## config.mk

```make
export PLATFORM = asap7
export DESIGN_NAME = stopwatch_bcd
export DESIGN_NICKNAME = d
export VERILOG_FILES = /design/src/rtl/stopwatch_bcd.sv
export SDC_FILE = /design/constraint.sdc
export NUM_CORES = 1
export LEC_CHECK = 0
export BUFFER_PORTS_ARGS = -buffer_cell BUFx2_ASAP7_75t_R
export CORE_UTILIZATION = 54
export CORNER = BC
export DETAILED_ROUTE_END_ITERATION = 8
export PLACE_DENSITY = 0.77
export SLEW_MARGIN = 20
export SYNTH_ARGS = -nofsm -noshare
export SYNTH_HDL_FRONTEND = slang
export SYNTH_SLANG_ARGS = --single-unit
```

## constraint.sdc

```tcl
# times in ps, capacitances in fF
create_clock -name clk_in -period 190 [get_ports clk_in]
set_input_delay 28.5 -clock clk_in [delete_from_list [all_inputs] [get_ports clk_in]]
set_output_delay 28.5 -clock clk_in [all_outputs]
set_load 2 [all_outputs]
```

## src/rtl/stopwatch_bcd.sv

```systemverilog
// stopwatch_bcd: MM:SS stopwatch in BCD, advanced by rising edges of a slow divider output.
//
// The divider output and the three pushbuttons are treated as asynchronous data inputs:
// each goes through a synchronizer chain and a rising-edge detector running on clk_in.
// All displayed values and status flags are registered.
//
// Ports:
//   clk_in      system clock; all state on its rising edge
//   reset       asynchronous active-low reset
//   tick_in     divider square wave; each rising edge is one second
//   btn_start   start/stop button (level, pre-debounced)
//   btn_clear   clear button (level)
//   btn_lap     lap-freeze button (level)
//   min_tens    BCD minutes tens digit
//   min_ones    BCD minutes ones digit
//   sec_tens    BCD seconds tens digit (0..5)
//   sec_ones    BCD seconds ones digit
//   running     high while counting
//   lap_active  high while the display shows the lap snapshot
//   done        high once the count has saturated at MAX_MIN:59
module stopwatch_bcd #(
  parameter int unsigned MAX_MIN     = 59,
  parameter int unsigned SYNC_STAGES = 2
) (
  input  logic       clk_in,
  input  logic       reset,
  input  logic       tick_in,
  input  logic       btn_start,
  input  logic       btn_clear,
  input  logic       btn_lap,
  output logic [3:0] min_tens,
  output logic [3:0] min_ones,
  output logic [3:0] sec_tens,
  output logic [3:0] sec_ones,
  output logic       running,
  output logic       lap_active,
  output logic       done
);

  localparam logic [3:0] MaxMinTens = 4'(MAX_MIN / 10);
  localparam logic [3:0] MaxMinOnes = 4'(MAX_MIN % 10);

  typedef struct packed {
    logic [3:0] mt;
    logic [3:0] mo;
    logic [3:0] st;
    logic [3:0] so;
  } bcd_time_t;

  typedef enum logic [1:0] {StIdle, StRun, StPause, StDone} state_e;

  // ---------------------------------------------------------------------------
  // Input conditioning
  // ---------------------------------------------------------------------------
  logic [3:0]             raw;
  logic [3:0]             sync_q [SYNC_STAGES];
  logic [3:0]             prev_q;
  logic [SYNC_STAGES:0]   arm_q;
  logic [3:0]             ev;
  logic                   ev_tick;
  logic                   ev_start;
  logic                   ev_clear;
  logic                   ev_lap;

  assign raw = {btn_lap, btn_clear, btn_start, tick_in};

  always_ff @(posedge clk_in or negedge reset) begin
    if (!reset) begin
      for (int unsigned i = 0; i < SYNC_STAGES; i++) begin
        sync_q[i] <= '0;
      end
      prev_q <= '0;
      arm_q  <= '0;
    end else begin
      sync_q[0] <= raw;
      for (int unsigned i = 1; i < SYNC_STAGES; i++) begin
        sync_q[i] <= sync_q[i-1];
      end
      prev_q <= sync_q[SYNC_STAGES-1];
      arm_q  <= {arm_q[SYNC_STAGES-1:0], 1'b1};
    end
  end

  // Edge detection stays masked until the chain has been refilled after reset, so an input
  // that was already high when reset released is seen as a level, not as a new press.
  assign ev       = sync_q[SYNC_STAGES-1] & ~prev_q & {4{arm_q[SYNC_STAGES]}};
  assign ev_tick  = ev[0];
  assign ev_start = ev[1];
  assign ev_clear = ev[2];
  assign ev_lap   = ev[3];

  // ---------------------------------------------------------------------------
  // Datapath next-state
  // ---------------------------------------------------------------------------
  state_e    state_q;
  bcd_time_t count_q;
  bcd_time_t snap_q;
  logic      lap_q;

  bcd_time_t count_inc;
  bcd_time_t count_adv;
  bcd_time_t count_d;
  bcd_time_t snap_d;
  bcd_time_t disp_d;
  logic      lap_d;
  logic      at_max;
  logic      do_inc;

  // BCD cascade; saturation keeps min_tens from ever passing MaxMinTens.
  always_comb begin
    count_inc = count_q;
    if (count_q.so != 4'd9) begin
      count_inc.so = count_q.so + 4'd1;
    end else begin
      count_inc.so = 4'd0;
      if (count_q.st != 4'd5) begin
        count_inc.st = count_q.st + 4'd1;
      end else begin
        count_inc.st = 4'd0;
        if (count_q.mo != 4'd9) begin
          count_inc.mo = count_q.mo + 4'd1;
        end else begin
          count_inc.mo = 4'd0;
          count_inc.mt = count_q.mt + 4'd1;
        end
      end
    end
  end

  assign at_max = (count_q == {MaxMinTens, MaxMinOnes, 4'd5, 4'd9});

  always_comb begin
    do_inc    = (state_q == StRun) && ev_tick && !at_max;
    count_adv = do_inc ? count_inc : count_q;
    count_d   = count_adv;
    snap_d    = snap_q;
    lap_d     = lap_q;
    if (ev_clear) begin
      count_d = '0;
      snap_d  = '0;
      lap_d   = 1'b0;
    end else if (ev_lap) begin
      if (state_q inside {StRun, StPause}) begin
        lap_d = !lap_q;
        // Snapshot includes an increment landing in the same cycle.
        if (!lap_q) begin
          snap_d = count_adv;
        end
      end else if (state_q == StDone) begin
        lap_d = 1'b0;
      end
    end
    disp_d = lap_d ? snap_d : count_d;
  end

  // ---------------------------------------------------------------------------
  // FSM and registered outputs
  // ---------------------------------------------------------------------------
  always_ff @(posedge clk_in or negedge reset) begin
    if (!reset) begin
      state_q    <= StIdle;
      count_q    <= '0;
      snap_q     <= '0;
      lap_q      <= 1'b0;
      min_tens   <= 4'd0;
      min_ones   <= 4'd0;
      sec_tens   <= 4'd0;
      sec_ones   <= 4'd0;
      running    <= 1'b0;
      lap_active <= 1'b0;
      done       <= 1'b0;
    end else begin
      count_q    <= count_d;
      snap_q     <= snap_d;
      lap_q      <= lap_d;
      lap_active <= lap_d;
      min_tens   <= disp_d.mt;
      min_ones   <= disp_d.mo;
      sec_tens   <= disp_d.st;
      sec_ones   <= disp_d.so;

      if (ev_clear) begin
        state_q <= StIdle;
        running <= 1'b0;
        done    <= 1'b0;
      end else begin
        unique case (state_q)
          StIdle: begin
            // A tick arriving alongside the start press is not counted.
            if (ev_start) begin
              state_q <= StRun;
              running <= 1'b1;
            end
          end
          StRun: begin
            if (ev_tick && at_max) begin
              state_q <= StDone;
              running <= 1'b0;
              done    <= 1'b1;
            end else if (ev_start) begin
              state_q <= StPause;
              running <= 1'b0;
            end
          end
          StPause: begin
            if (ev_start) begin
              state_q <= StRun;
              running <= 1'b1;
            end
          end
          StDone: begin
            // Only clear leaves DONE.
          end
        endcase
      end
    end
  end

endmodule

```

==> summary.md, run 1 <==
| Metric | Value |
|---|---|
| Final Hold Viols | `0` |
| RD Place Congestion | `0.595` |
| Worst-Margin Slew | `98.9 ps` |
| Gate Count Post-Synth | `317` |
| Synth Warn # | `1` |
| Num ports | `25` |
| Worst endpoint required time | `225 ps` |
| Fmax | `4650 MHz` |
| Critical path, cell by cell | `OR2x2 > OR5x2 > OR5x1 > XNOR2x1 > AO21x1 > AND2x4` |
| Final Setup Violations | `46` |
| Failing checks | `setup timing` |
| Final worst slack | `-24.9 ps` |
| Pleak | `32.7 nW` |
| Drt first pass iters | `4` |
| CTS max path bufs | `2` |
| Starting Density | `55.5%` |
| Critical path type | `register to register` |
| Largest net degree at the start of global routing | `28` |
| Share of layout cells above drive strength 1 | `39.6%` |
| Final worst path period share | `113%` |
| RSZ-0062 raised after global routing | `yes` |
| Fillers | `433` |
| Startpoint type of the worst setup path | `register` |
| PortBufs | `24` |
| Hold WS | `9.21 ps` |
| CP Max Fanout | `6` |
| Number of cell rows | `34` |
| Max-slew headroom | `69.1%` |
| Crit-path slowest cell | `DFFASRHQNx1` |
| # nets final | `486` |
| DR DRC count | `0` |
| Run status | `finished with violations` |
| DRT iter0 DRCs | `82` |
| Fraction of registers with async set/reset | `100%` |
| Hold WC Path Type | `input port to async pin` |
| Die Width | `11.4 µm` |
| Die ar. | `130 µm²` |
| Final Util | `71.5%` |
| Vias | `3440` |
| WP data arrival | `250 ps` |
| Count of pins over their slew limit | `0` |
| Setup Skew | `5.12 ps` |
| Core area | `85.8 µm²` |
| Fin crit period | `215 ps` |
| Wire length per cell | `1.60 µm` |
| GR Util All Layers | `8.89%` |
| Inserted Diodes | `0` |
| #FFs+latches synth | `68` |
| VDD IR max | `0.00616 V` |
| Avg Inst Size Synth | `0.150 µm²` |
| Commonest non-fill, non-tap cell in the layout | `TIEHIx1` |
| Crit-path max cell delay | `47 ps` |
| Sink Count | `68` |
| CTS root buffer | `BUFx2` |
| Seq/Total Area, Yosys | `54.2%` |
| Hpwl dp | `624 µm` |
| Antenna viol nets, final | `0` |
| Reg clk slew, reported paths | `28 ps` |
| Max-cap violation count | `0` |
| Most frequent cells in the layout | `69 x TIEHIx1, 68 x DFFASRHQNx1, 55 x BUFx3` |
| Drt via density | `6.22` |
| Unique masters post-synth | `33` |
| Buf/Inv on CP | `0` |
| Ys flop type | `DFFASRHQNx1` |
| P&R area growth vs syn | `28.8%` |
| Cell area power density | `18900 mW/mm²` |
| Family with the most delay on the worst path | `simple AND/OR/NAND/NOR gates` |
| Global-route wire length before repair | `1440 µm` |
| Mapped Area | `47.6 µm²` |
| Worst-skew pair later-pin latency | `49 ps` |
| Critical Path Sink Type | `register` |
| Vias in the first global route | `3244` |
| Detailed Route WL | `887 µm` |
| CTS H-tree lvls | `3` |
| Grt ovf | `0` |
| TritonCTS buffer count | `9` |
| Chip Height | `11.4 µm` |
| CTS tree | `done` |
## cells by family (layout without fill, tap and decap cells)
| group | Yosys count | after routing | synth area share (%) |
|---|---|---|---|
| flip-flops | 68 | 68 | 54.2 |
| buffers and inverters | 66 | 165 | 7.04 |
| other | 1 | 69 | 0.0919 |
| AND/OR/NAND/NOR | 110 | 111 | 21.3 |
| XOR/XNOR | 6 | 6 | 2.08 |
| AO/OA/AOI/OAI | 66 | 66 | 15.3 |
## per-layer routing
layer,routed length (µm),global-route usage (%)
M2,305,18.6
M3,468,18.9
M4,91,3.10
M5,21,2.85
M6,0,0
M7,0,0
## what timing repair did
| action | in CTS | in global routing |
|---|---|---|
| gates resized for setup | 6 | 2 |
| hold endpoints to repair | 29 | 3 |
| hold buffers | 13 | 1 |
| cloned | 1 | 1 |
| endpoints found under the setup margin | 45 | 48 |
| setup buffers | 8 | 2 |
| pin swaps | 25 | 4 |
## final timing paths
path	startpoint	endpoint	slack [ps]	cells after the start
worst max-delay path	count_q[4]	snap_q[15]	-25	6
worst min-delay path	reset	sec_tens[0]	9	3
worst max register to register	count_q[4]	snap_q[15]	-25	6
worst min register to register	sync_q[4]	sync_q[0]	29	1
max in group asynchronous	reset	sync_q[0]	117	4
min in group clk_in	btn_start	sync_q[5]	12	4
## through the flow
| step | cell area, µm² | cells | power, W | setup slack [ps] | TNS (ps) |
|---|---|---|---|---|---|
| 3_3_place_gp | 57.7 | 511 | 0.000825 | -27.7 | -628 |
| 4_1_cts | 60.9 | 549 | 0.00115 | -22.4 | -539 |
| 6_report | 61.3 | 553 | 0.00116 | -24.9 | -642 |
| 5_1_grt | 61.3 | 553 | 0.00119 | -26.9 | -793 |
| 3_5_place_dp | 57.7 | 511 | 0.000830 | -30.4 | -724 |
| 2_1_floorplan | 50.6 | 385 | 0.000732 | -28.9 | -515 |
## cell usage after synthesis, types with 5 or more instances
cell type,n,area (µm²)
AND2x2,31,2.71
AOI21x1,5,0.583
AND3x1,6,0.525
OR4x1,8,0.816
OA21x2,15,1.53
NAND2x1,14,1.22
OA211x2,12,1.40
AO21x1,17,1.49
BUFx2,11,0.802
OR3x1,11,0.962
NOR2x1,23,2.01
AO32x1,6,0.700
DFFASRHQNx1,68,25.8
OR2x2,6,0.525
INVx1,51,2.23
## tightest hold or removal path, stage by stage
cell and delay (ps):
BUFx2 10, BUFx2 11, BUFx2 36
## registers in the layout (all words and copies together) (netlist names)
signal	flops
done	1
state_q	2
sec_ones	4
arm_q	3
running	1
min_ones	4
min_tens	4
lap_q	1
sync_q	8
sec_tens	4
snap_q	16
prev_q	4
count_q	16
## final cells by class
cell class | count | area [µm²] | area share [%]
inverters | 52 | 2.33 | 3.81
multi-input cells | 183 | 18.7 | 30.6
clock buffers | 9 | 0.656 | 1.07
flip-flops and latches | 68 | 25.8 | 42.1
well taps | 68 | 1.98 | 3.24
repair buffers | 97 | 8.16 | 13.3
tie cells | 69 | 3.02 | 4.92
clock inverters | 7 | 0.612 | 0.999
## report_power, final
part	internal [W]	total, W	switching [W]	leakage, nW
sequential	0.000438	0.000469	0.0000305	7.21
combinational	0.000184	0.000379	0.000196	24.7
clock	0.0000889	0.000309	0.000220	0.848
Note: power is estimated with default switching activity, not from simulation.
==> inputs of run 2 (changes only) <==
--- a/config.mk
+++ b/config.mk
@@ -5,11 +5,12 @@
 export SDC_FILE = /design/constraint.sdc
 export NUM_CORES = 1
 export LEC_CHECK = 0
+export ABC_AREA = 1
 export BUFFER_PORTS_ARGS = -buffer_cell BUFx2_ASAP7_75t_R
-export CORE_UTILIZATION = 54
+export CORE_UTILIZATION = 55
 export CORNER = BC
 export DETAILED_ROUTE_END_ITERATION = 8
-export PLACE_DENSITY = 0.77
+export PLACE_DENSITY = 0.78
 export SLEW_MARGIN = 20
 export SYNTH_ARGS = -nofsm -noshare
 export SYNTH_HDL_FRONTEND = slang
==> run 2 against run 1 <==
  * The flow still finishes with violations (setup timing)
  * Largest power group unchanged
  * Maximum frequency down 1.8%
  * Core utilization rose by 2.1 points
  * Largest cell class unchanged
  * Die area rose by 4.6%
  * Sequential share of layout area down 3.5 points
  * Global-route usage decreased by 0.27 points
  * Setup slack lost 4.0 ps
  * Total power grew 9.9%
==> summary.md, run 2 <==
| Metric | Value |
|---|---|
| DRT iter0 DRCs | `52` |
| Count of pins over their slew limit | `0` |
| CTS max path bufs | `2` |
| Critical path, cell by cell | `INVx4 > NOR2x2 > NAND2x2 > NOR2x2 > AOI21x1 > BUFx3 > BUFx3 > AOI22x1 > AND2x4 > NAND2x2 > OAI21x1` |
| Gate Count Post-Synth | `347` |
| CTS H-tree lvls | `3` |
| Hpwl dp | `631 µm` |
| Vias in the first global route | `3371` |
| Antenna viol nets, final | `0` |
| RSZ-0062 raised after global routing | `yes` |
| Inserted Diodes | `0` |
| Int Pwr | `0.000789 W` |
| Worst-skew pair later-pin latency | `48 ps` |
| Final worst path period share | `115%` |
| CTS root buffer | `BUFx2` |
| Vias | `3358` |
| Drt first pass iters | `3` |
| Synth cell count leaders | `68 x DFFASRHQNx1, 59 x INVx1, 47 x NAND2x1` |
| Multi-input combinational cell area | `22.1 µm²` |
| Final Setup Violations | `47` |
| Yosys top cell by area | `DFFASRHQNx1` |
| Compound-Gate Fraction of Synth Area | `17.4%` |
| RD Place Congestion | `0.545` |
| CTS tree | `done` |
| PortBufs | `24` |
| GR Layer Usage M3 | `19.2%` |
| Top-count cell post-synth | `DFFASRHQNx1` |
| Post-synth top area share | `50.4%` |
| Final Util | `73.6%` |
| Mapped Area | `51.2 µm²` |
| Unique masters post-synth | `34` |
| Starting Density | `56.3%` |
| Worst endpoint required time | `233 ps` |
| Fraction of registers with async set/reset | `100%` |
| Hold WC Path Type | `input port to async pin` |
| Inst Count DP | `549` |
| CP Launch Point | `count_q[5]` |
| Ys flop type | `DFFASRHQNx1` |
| Most Crowded Layer GR | `M3` |
| GR Util All Layers | `8.62%` |
| Crit path depth | `11` |
| Startpoint type of the worst setup path | `register` |
| Crit-path max cell delay | `59 ps` |
| Failing checks | `setup timing` |
| WP data arrival | `262 ps` |
| Critical Path Sink Type | `register` |
| Share of layout cells above drive strength 1 | `35.4%` |
| Largest net degree at the start of global routing | `31` |
| Reg2reg end | `sec_ones[2]` |
| Layout Cell Area excl Fill | `66.8 µm²` |
| Critical path type | `register to register` |
| # nets final | `526` |
| Largest family of logic cells by synthesized area | `simple AND/OR/NAND/NOR gates` |
| Family with the most delay on the worst path | `flip-flops` |
| Clock share of power | `29.5%` |
| Number of cell rows | `35` |
| Num ports | `25` |
| Final cell count without fillers | `595` |
| Die ar. | `136 µm²` |
| Pleak | `35.2 nW` |
| Drt via density | `5.64` |
| Flop pwr share | `40.8%` |
| Sink Count | `68` |
| Setup Skew | `4.15 ps` |
| FF-to-FF path depth | `11` |
| Buf/Inv on CP | `3` |
| Detailed Route WL | `881 µm` |
| Final Hold Viols | `0` |
| Sw Share | `37.9%` |
| Max-slew headroom | `82.1%` |
| DR DRC count | `0` |
| #FFs+latches synth | `68` |
| Fillers | `463` |
| TritonCTS buffer count | `9` |
| Run status | `finished with violations` |
| GR Util M2 | `17.5%` |
| Global routing usage on M4 | `2.04%` |
| Max-cap violation count | `0` |
| Seq/Total Area, Yosys | `50.4%` |
| Most frequent cells in the layout | `69 x TIEHIx1, 68 x DFFASRHQNx1, 60 x BUFx3` |
| Reg clk slew, reported paths | `28 ps` |
| Die Width | `11.6 µm` |
| Post-synthesis xor/xnor area fraction | `2.54%` |
| Adder-Cell Fraction of Synth Area | `0%` |
| Fmax | `4570 MHz` |
| Global-route wire length before repair | `1490 µm` |
| Tot Pwr | `0.00127 W` |
| Biggest regs | `count_q: 16 flops, snap_q: 16 flops, sync_q: 8 flops` |
| VDD IR max | `0.00580 V` |
| Synth Warn # | `1` |
| P&R area growth vs syn | `30.6%` |
| Wire length per cell | `1.48 µm` |
| Placed Area | `61.9 µm²` |
| Chip Height | `11.6 µm` |
| Reg2reg setup slack | `-29 ps` |
| Final worst slack | `-28.8 ps` |
| Cell area power density | `19000 mW/mm²` |
| CP endpoint | `sec_ones[2]` |
| Commonest non-fill, non-tap cell in the layout | `TIEHIx1` |
| Sw power | `0.000483 W` |
| Grt ovf | `0` |
| CP Max Fanout | `5` |
| Fin crit period | `219 ps` |
| Avg Inst Size Synth | `0.147 µm²` |
| Crit-path slowest cell | `DFFASRHQNx1` |
| Worst-Margin Slew | `57.2 ps` |
| RR Startpoint | `count_q[5]` |
| Flip-flop and latch area | `25.8 µm²` |
| Setup TNS | `-894 ps` |
| Simple-Gate Fraction of Synth Area | `21.5%` |
| Top cells by area, synth | `DFFASRHQNx1 50%, NAND2x1 8.0%, AOI21x1 8.0%, OAI21x1 6.8%, INVx1 5.0%` |
| Combinational power share | `29.8%` |
| Core area | `90.8 µm²` |
[run 2: per-stage QoR]
step                setup slack (ps)  hold WS [ps]
finish                         -28.8          5.21
global route                   -34.1          2.94
CTS                            -28.1          4.40
detailed placement             -29.8          29.6
global placement               -27.5          29.6
floorplan                      -31.4          11.6
[run 2: worst min-delay path by stage]
stage                         start   endpoint  slack [ps]  depth (start not counted)
final                         reset  snap_q[0]           5                          3
after global routing          reset  snap_q[0]           3                          3
after CTS                     reset  snap_q[0]           4                          3
after detailed placement  btn_clear  sync_q[6]          30                          1
after global placement      btn_lap  sync_q[7]          30                          1
after floorplan               reset   arm_q[0]          12                          0
[run 2: repair_timing]
item / 4_1_cts / 5_1_grt
setup endpoints to repair: 47 / 49
hold buffers: 14 / 0
setup buffers: 14 / 3
pin swaps: 32 / 27
gates resized for setup: 12 / 1
gates cloned: 0 / 1
endpoints found under the hold margin: 20 / 0
[run 2: worst register-to-register path, delay by kind of cell, from the launching register on]
family / cells / stage delay, ps
and+or+nand+nor: 5 / 59
buffers and inverters: 3 / 52
DFF: 1 / 59
AOI/OAI and AO/OA: 3 / 45
[run 2: layout make-up]
cell class                 count  area share (%)
multi-input combinational    199            33.1
tie                           69            4.52
sequential                    68            38.6
inverter                      70            5.02
clock buffer                  11            1.68
timing repair buffer         102            12.9
tap                           70            3.05
timing repair inverter         1          0.0873
clock inverter                 5            1.05
[run 2: cell families after synthesis]
group / Yosys count
AND/OR/NAND/NOR: 113
XOR/XNOR: 8
other: 1
flip-flops: 68
buffers and inverters: 79
AO/OA/AOI/OAI: 78
[run 2: layer usage]
layer | wire length (µm) | share of wire [%] | up-vias
M7 | 0 | 0 | -
M6 | 0 | 0 | 0
M5 | 24 | 2.7 | 0
M4 | 77 | 8.7 | 25
M3 | 487 | 55 | 169
M2 | 290 | 33 | 1828
M1 | - | - | 1336
[run 2: power by group through the flow]
stage	Combinational (W)	Clock, W	Sequential (W)
detailed placement	0.000364	0	0.000532
global route	0.000399	0.000397	0.000522
floorplan	0.000272	0	0.000532
finish	0.000378	0.000375	0.000519
CTS	0.000377	0.000380	0.000519
global placement	0.000359	0	0.000530
==> inputs of run 3 (changes only) <==
--- a/config.mk
+++ b/config.mk
@@ -5,12 +5,11 @@
 export SDC_FILE = /design/constraint.sdc
 export NUM_CORES = 1
 export LEC_CHECK = 0
-export ABC_AREA = 1
 export BUFFER_PORTS_ARGS = -buffer_cell BUFx2_ASAP7_75t_R
-export CORE_UTILIZATION = 55
+export CORE_UTILIZATION = 54
 export CORNER = BC
 export DETAILED_ROUTE_END_ITERATION = 8
-export PLACE_DENSITY = 0.78
+export PLACE_DENSITY = 0.88
 export SLEW_MARGIN = 20
 export SYNTH_ARGS = -nofsm -noshare
 export SYNTH_HDL_FRONTEND = slang
==> run 3 against run 2 <==
  * The run still ends with setup timing unresolved
  * Final cell count fell by 7.1%
  * Non-clock buffer count shrank 3
  * Via count is 3.3% higher
  * Die area is 4.4% lower
  * Wire length is 5.6% higher
  * Clock skew rose by 0.28 ps
  * Register-to-register slack gained 9 ps
  * Highest routed layer unchanged
  * Setup slack improved by 9.5 ps
  * Combinational power grew 4%
  * Design area down 7.0%
  * First-iteration DRC count grew 120%
  * Largest cell class unchanged
==> summary.md, run 3 (synthesis results as in run 1) <==
| Metric | Value |
|---|---|
| Run status | `finished with violations` |
| Failing checks | `setup timing` |
| Num ports | `25` |
| WP data arrival | `243 ps` |
| CTS tree | `done` |
| RR Startpoint | `count_q[8]` |
| Die Width | `11.4 µm` |
| Starting Density | `55.5%` |
| Wire length per cell | `1.68 µm` |
| Final worst path period share | `110%` |
| Antenna viol nets, final | `0` |
| Max-slew headroom | `72.6%` |
| CP Max Fanout | `6` |
| CP Launch Point | `count_q[8]` |
| Critical path type | `register to register` |
| # nets final | `487` |
| CP endpoint | `min_tens[3]` |
| Most frequent cells in the layout | `69 x TIEHIx1, 68 x DFFASRHQNx1, 53 x BUFx3` |
| Inserted Diodes | `0` |
| Setup TNS | `-529 ps` |
| M3 wire len | `509 µm` |
| Final cell count without fillers | `553` |
| Count of pins over their slew limit | `0` |
| RSZ-0062 raised after global routing | `yes` |
| Max-cap violation count | `0` |
| Vias | `3468` |
| PortBufs | `24` |
| Inst Count DP | `509` |
| FF-to-FF path depth | `6` |
| Share of layout cells above drive strength 1 | `39.8%` |
| Chip Height | `11.4 µm` |
| Pleak | `34.2 nW` |
| Worst-skew pair later-pin latency | `46 ps` |
| WL M4 | `99 µm` |
| Reg clk slew, reported paths | `24 ps` |
| Placed Area | `57.7 µm²` |
| Hold path depth | `3` |
| GR Util All Layers | `9.43%` |
| Biggest regs | `count_q: 16 flops, snap_q: 16 flops, sync_q: 8 flops` |
| Final worst slack | `-19.4 ps` |
| Final Util | `72.5%` |
| Core area | `85.8 µm²` |
| Commonest non-fill, non-tap cell in the layout | `TIEHIx1` |
| Flip-flop and latch area | `25.8 µm²` |
| DR DRC count | `0` |
| Cell area power density | `20000 mW/mm²` |
| Reg2reg setup slack | `-19 ps` |
| Fmax | `4780 MHz` |
| Fillers | `405` |
| Drt first pass iters | `4` |
| Final Setup Violations | `44` |
| Tot Pwr | `0.00124 W` |
| Worst endpoint required time | `223 ps` |
| Final Hold Viols | `0` |
| Die ar. | `130 µm²` |
| Hold wc startpoint | `tick_in` |
| Hold WC Path Type | `input port to register` |
| Multi-input combinational cell area | `18.7 µm²` |
| VDD IR max | `0.00607 V` |
| CTS root buffer | `BUFx2` |
| Vias in the first global route | `3247` |
| Fin crit period | `209 ps` |
| Global-route wire length before repair | `1510 µm` |
| TritonCTS buffer count | `9` |
| Drt via density | `6.27` |
| RD Place Congestion | `0.578` |
| P&R area growth vs syn | `30.6%` |
| Wire length on M2 | `302 µm` |
| CTS H-tree lvls | `3` |
| Layout Cell Area excl Fill | `62.2 µm²` |
| DRT iter0 DRCs | `116` |
| Setup Skew | `4.43 ps` |
| Reg2reg end | `min_tens[3]` |
| CTS max path bufs | `2` |
| Detailed Route WL | `930 µm` |
| Worst-Margin Slew | `87.7 ps` |
| Startpoint type of the worst setup path | `register` |
| Critical Path Sink Type | `register` |
| Largest net degree at the start of global routing | `33` |
| Sink Count | `68` |
| Number of cell rows | `34` |
| Hpwl dp | `653 µm` |
| Grt ovf | `0` |
## run 3: changes by cell type in the layout (fill, tap and decap cells not counted), moves of 7 or more
cell | previous run | this run
AOI21x1 | 35 | 5
NAND2x1 | 41 | 14
OAI21x1 | 30 | 3
AND2x2 | 11 | 31
AO21x1 | 4 | 17
INVx2 | 13 | 2
OA211x2 | 1 | 12
NAND2x2 | 9 | 0
OA21x2 | 6 | 15
BUFx3 | 60 | 53
OR3x1 | 4 | 11
OR4x1 | 1 | 8
## run 3: per-layer routing
layer | up-vias | track usage (%) | part of all wire, %
M1 | 1298 | - | -
M2 | 1910 | 19.7 | 32
M3 | 237 | 20.4 | 55
M4 | 23 | 2.97 | 11
M5 | 0 | 3.05 | 2.0
M6 | 0 | 0 | 0
M7 | - | 0 | 0
## run 3: cell type report
type / instances / area share [%]
timing repair buffer: 99 / 14.0
sequential: 68 / 41.5
clock buffer: 15 / 2.67
tap: 68 / 3.19
inverter: 52 / 3.71
multi-input combinational: 182 / 30.1
tie: 69 / 4.86
## run 3: report_power, final
part	leakage, nW	switching [W]	internal [W]
registers	7.21	0.0000304	0.000438
clock network	1.27	0.000178	0.000199
logic	25.7	0.000200	0.000195
## run 3: per-stage QoR
stage	hold slack, ps	setup slack (ps)
global placement	29.6	-21.6
finish	4.09	-19.4
floorplan	11.6	-28.9
global route	0.0778	-23.3
detailed placement	29.6	-23.4
CTS	0.0556	-18.2
## run 3: how the worst min path moves through the flow
stage | end | slack [ps]
floorplan | arm_q[0] | 12
global placement | sync_q[7] | 30
detailed placement | sync_q[5] | 30
CTS | sec_tens[0] | 0.06
global route | sync_q[4] | 0.08
finish | sync_q[4] | 4
## run 3: what timing repair did
action,4_1_cts,5_1_grt
gates cloned,1,0
hold endpoints to repair,22,14
endpoints found under the setup margin,46,49
hold buffers,9,3
pin swaps,21,18
setup buffers,10,7
gates resized for setup,5,5
## run 3: worst max-delay path: stages (launching register included)
cell,delay [ps]
DFFASRHQNx1,46
OR2x2,21
OR5x2,45
OR5x1,39
XNOR2x1,15
AO21x1,16
AND2x4,14
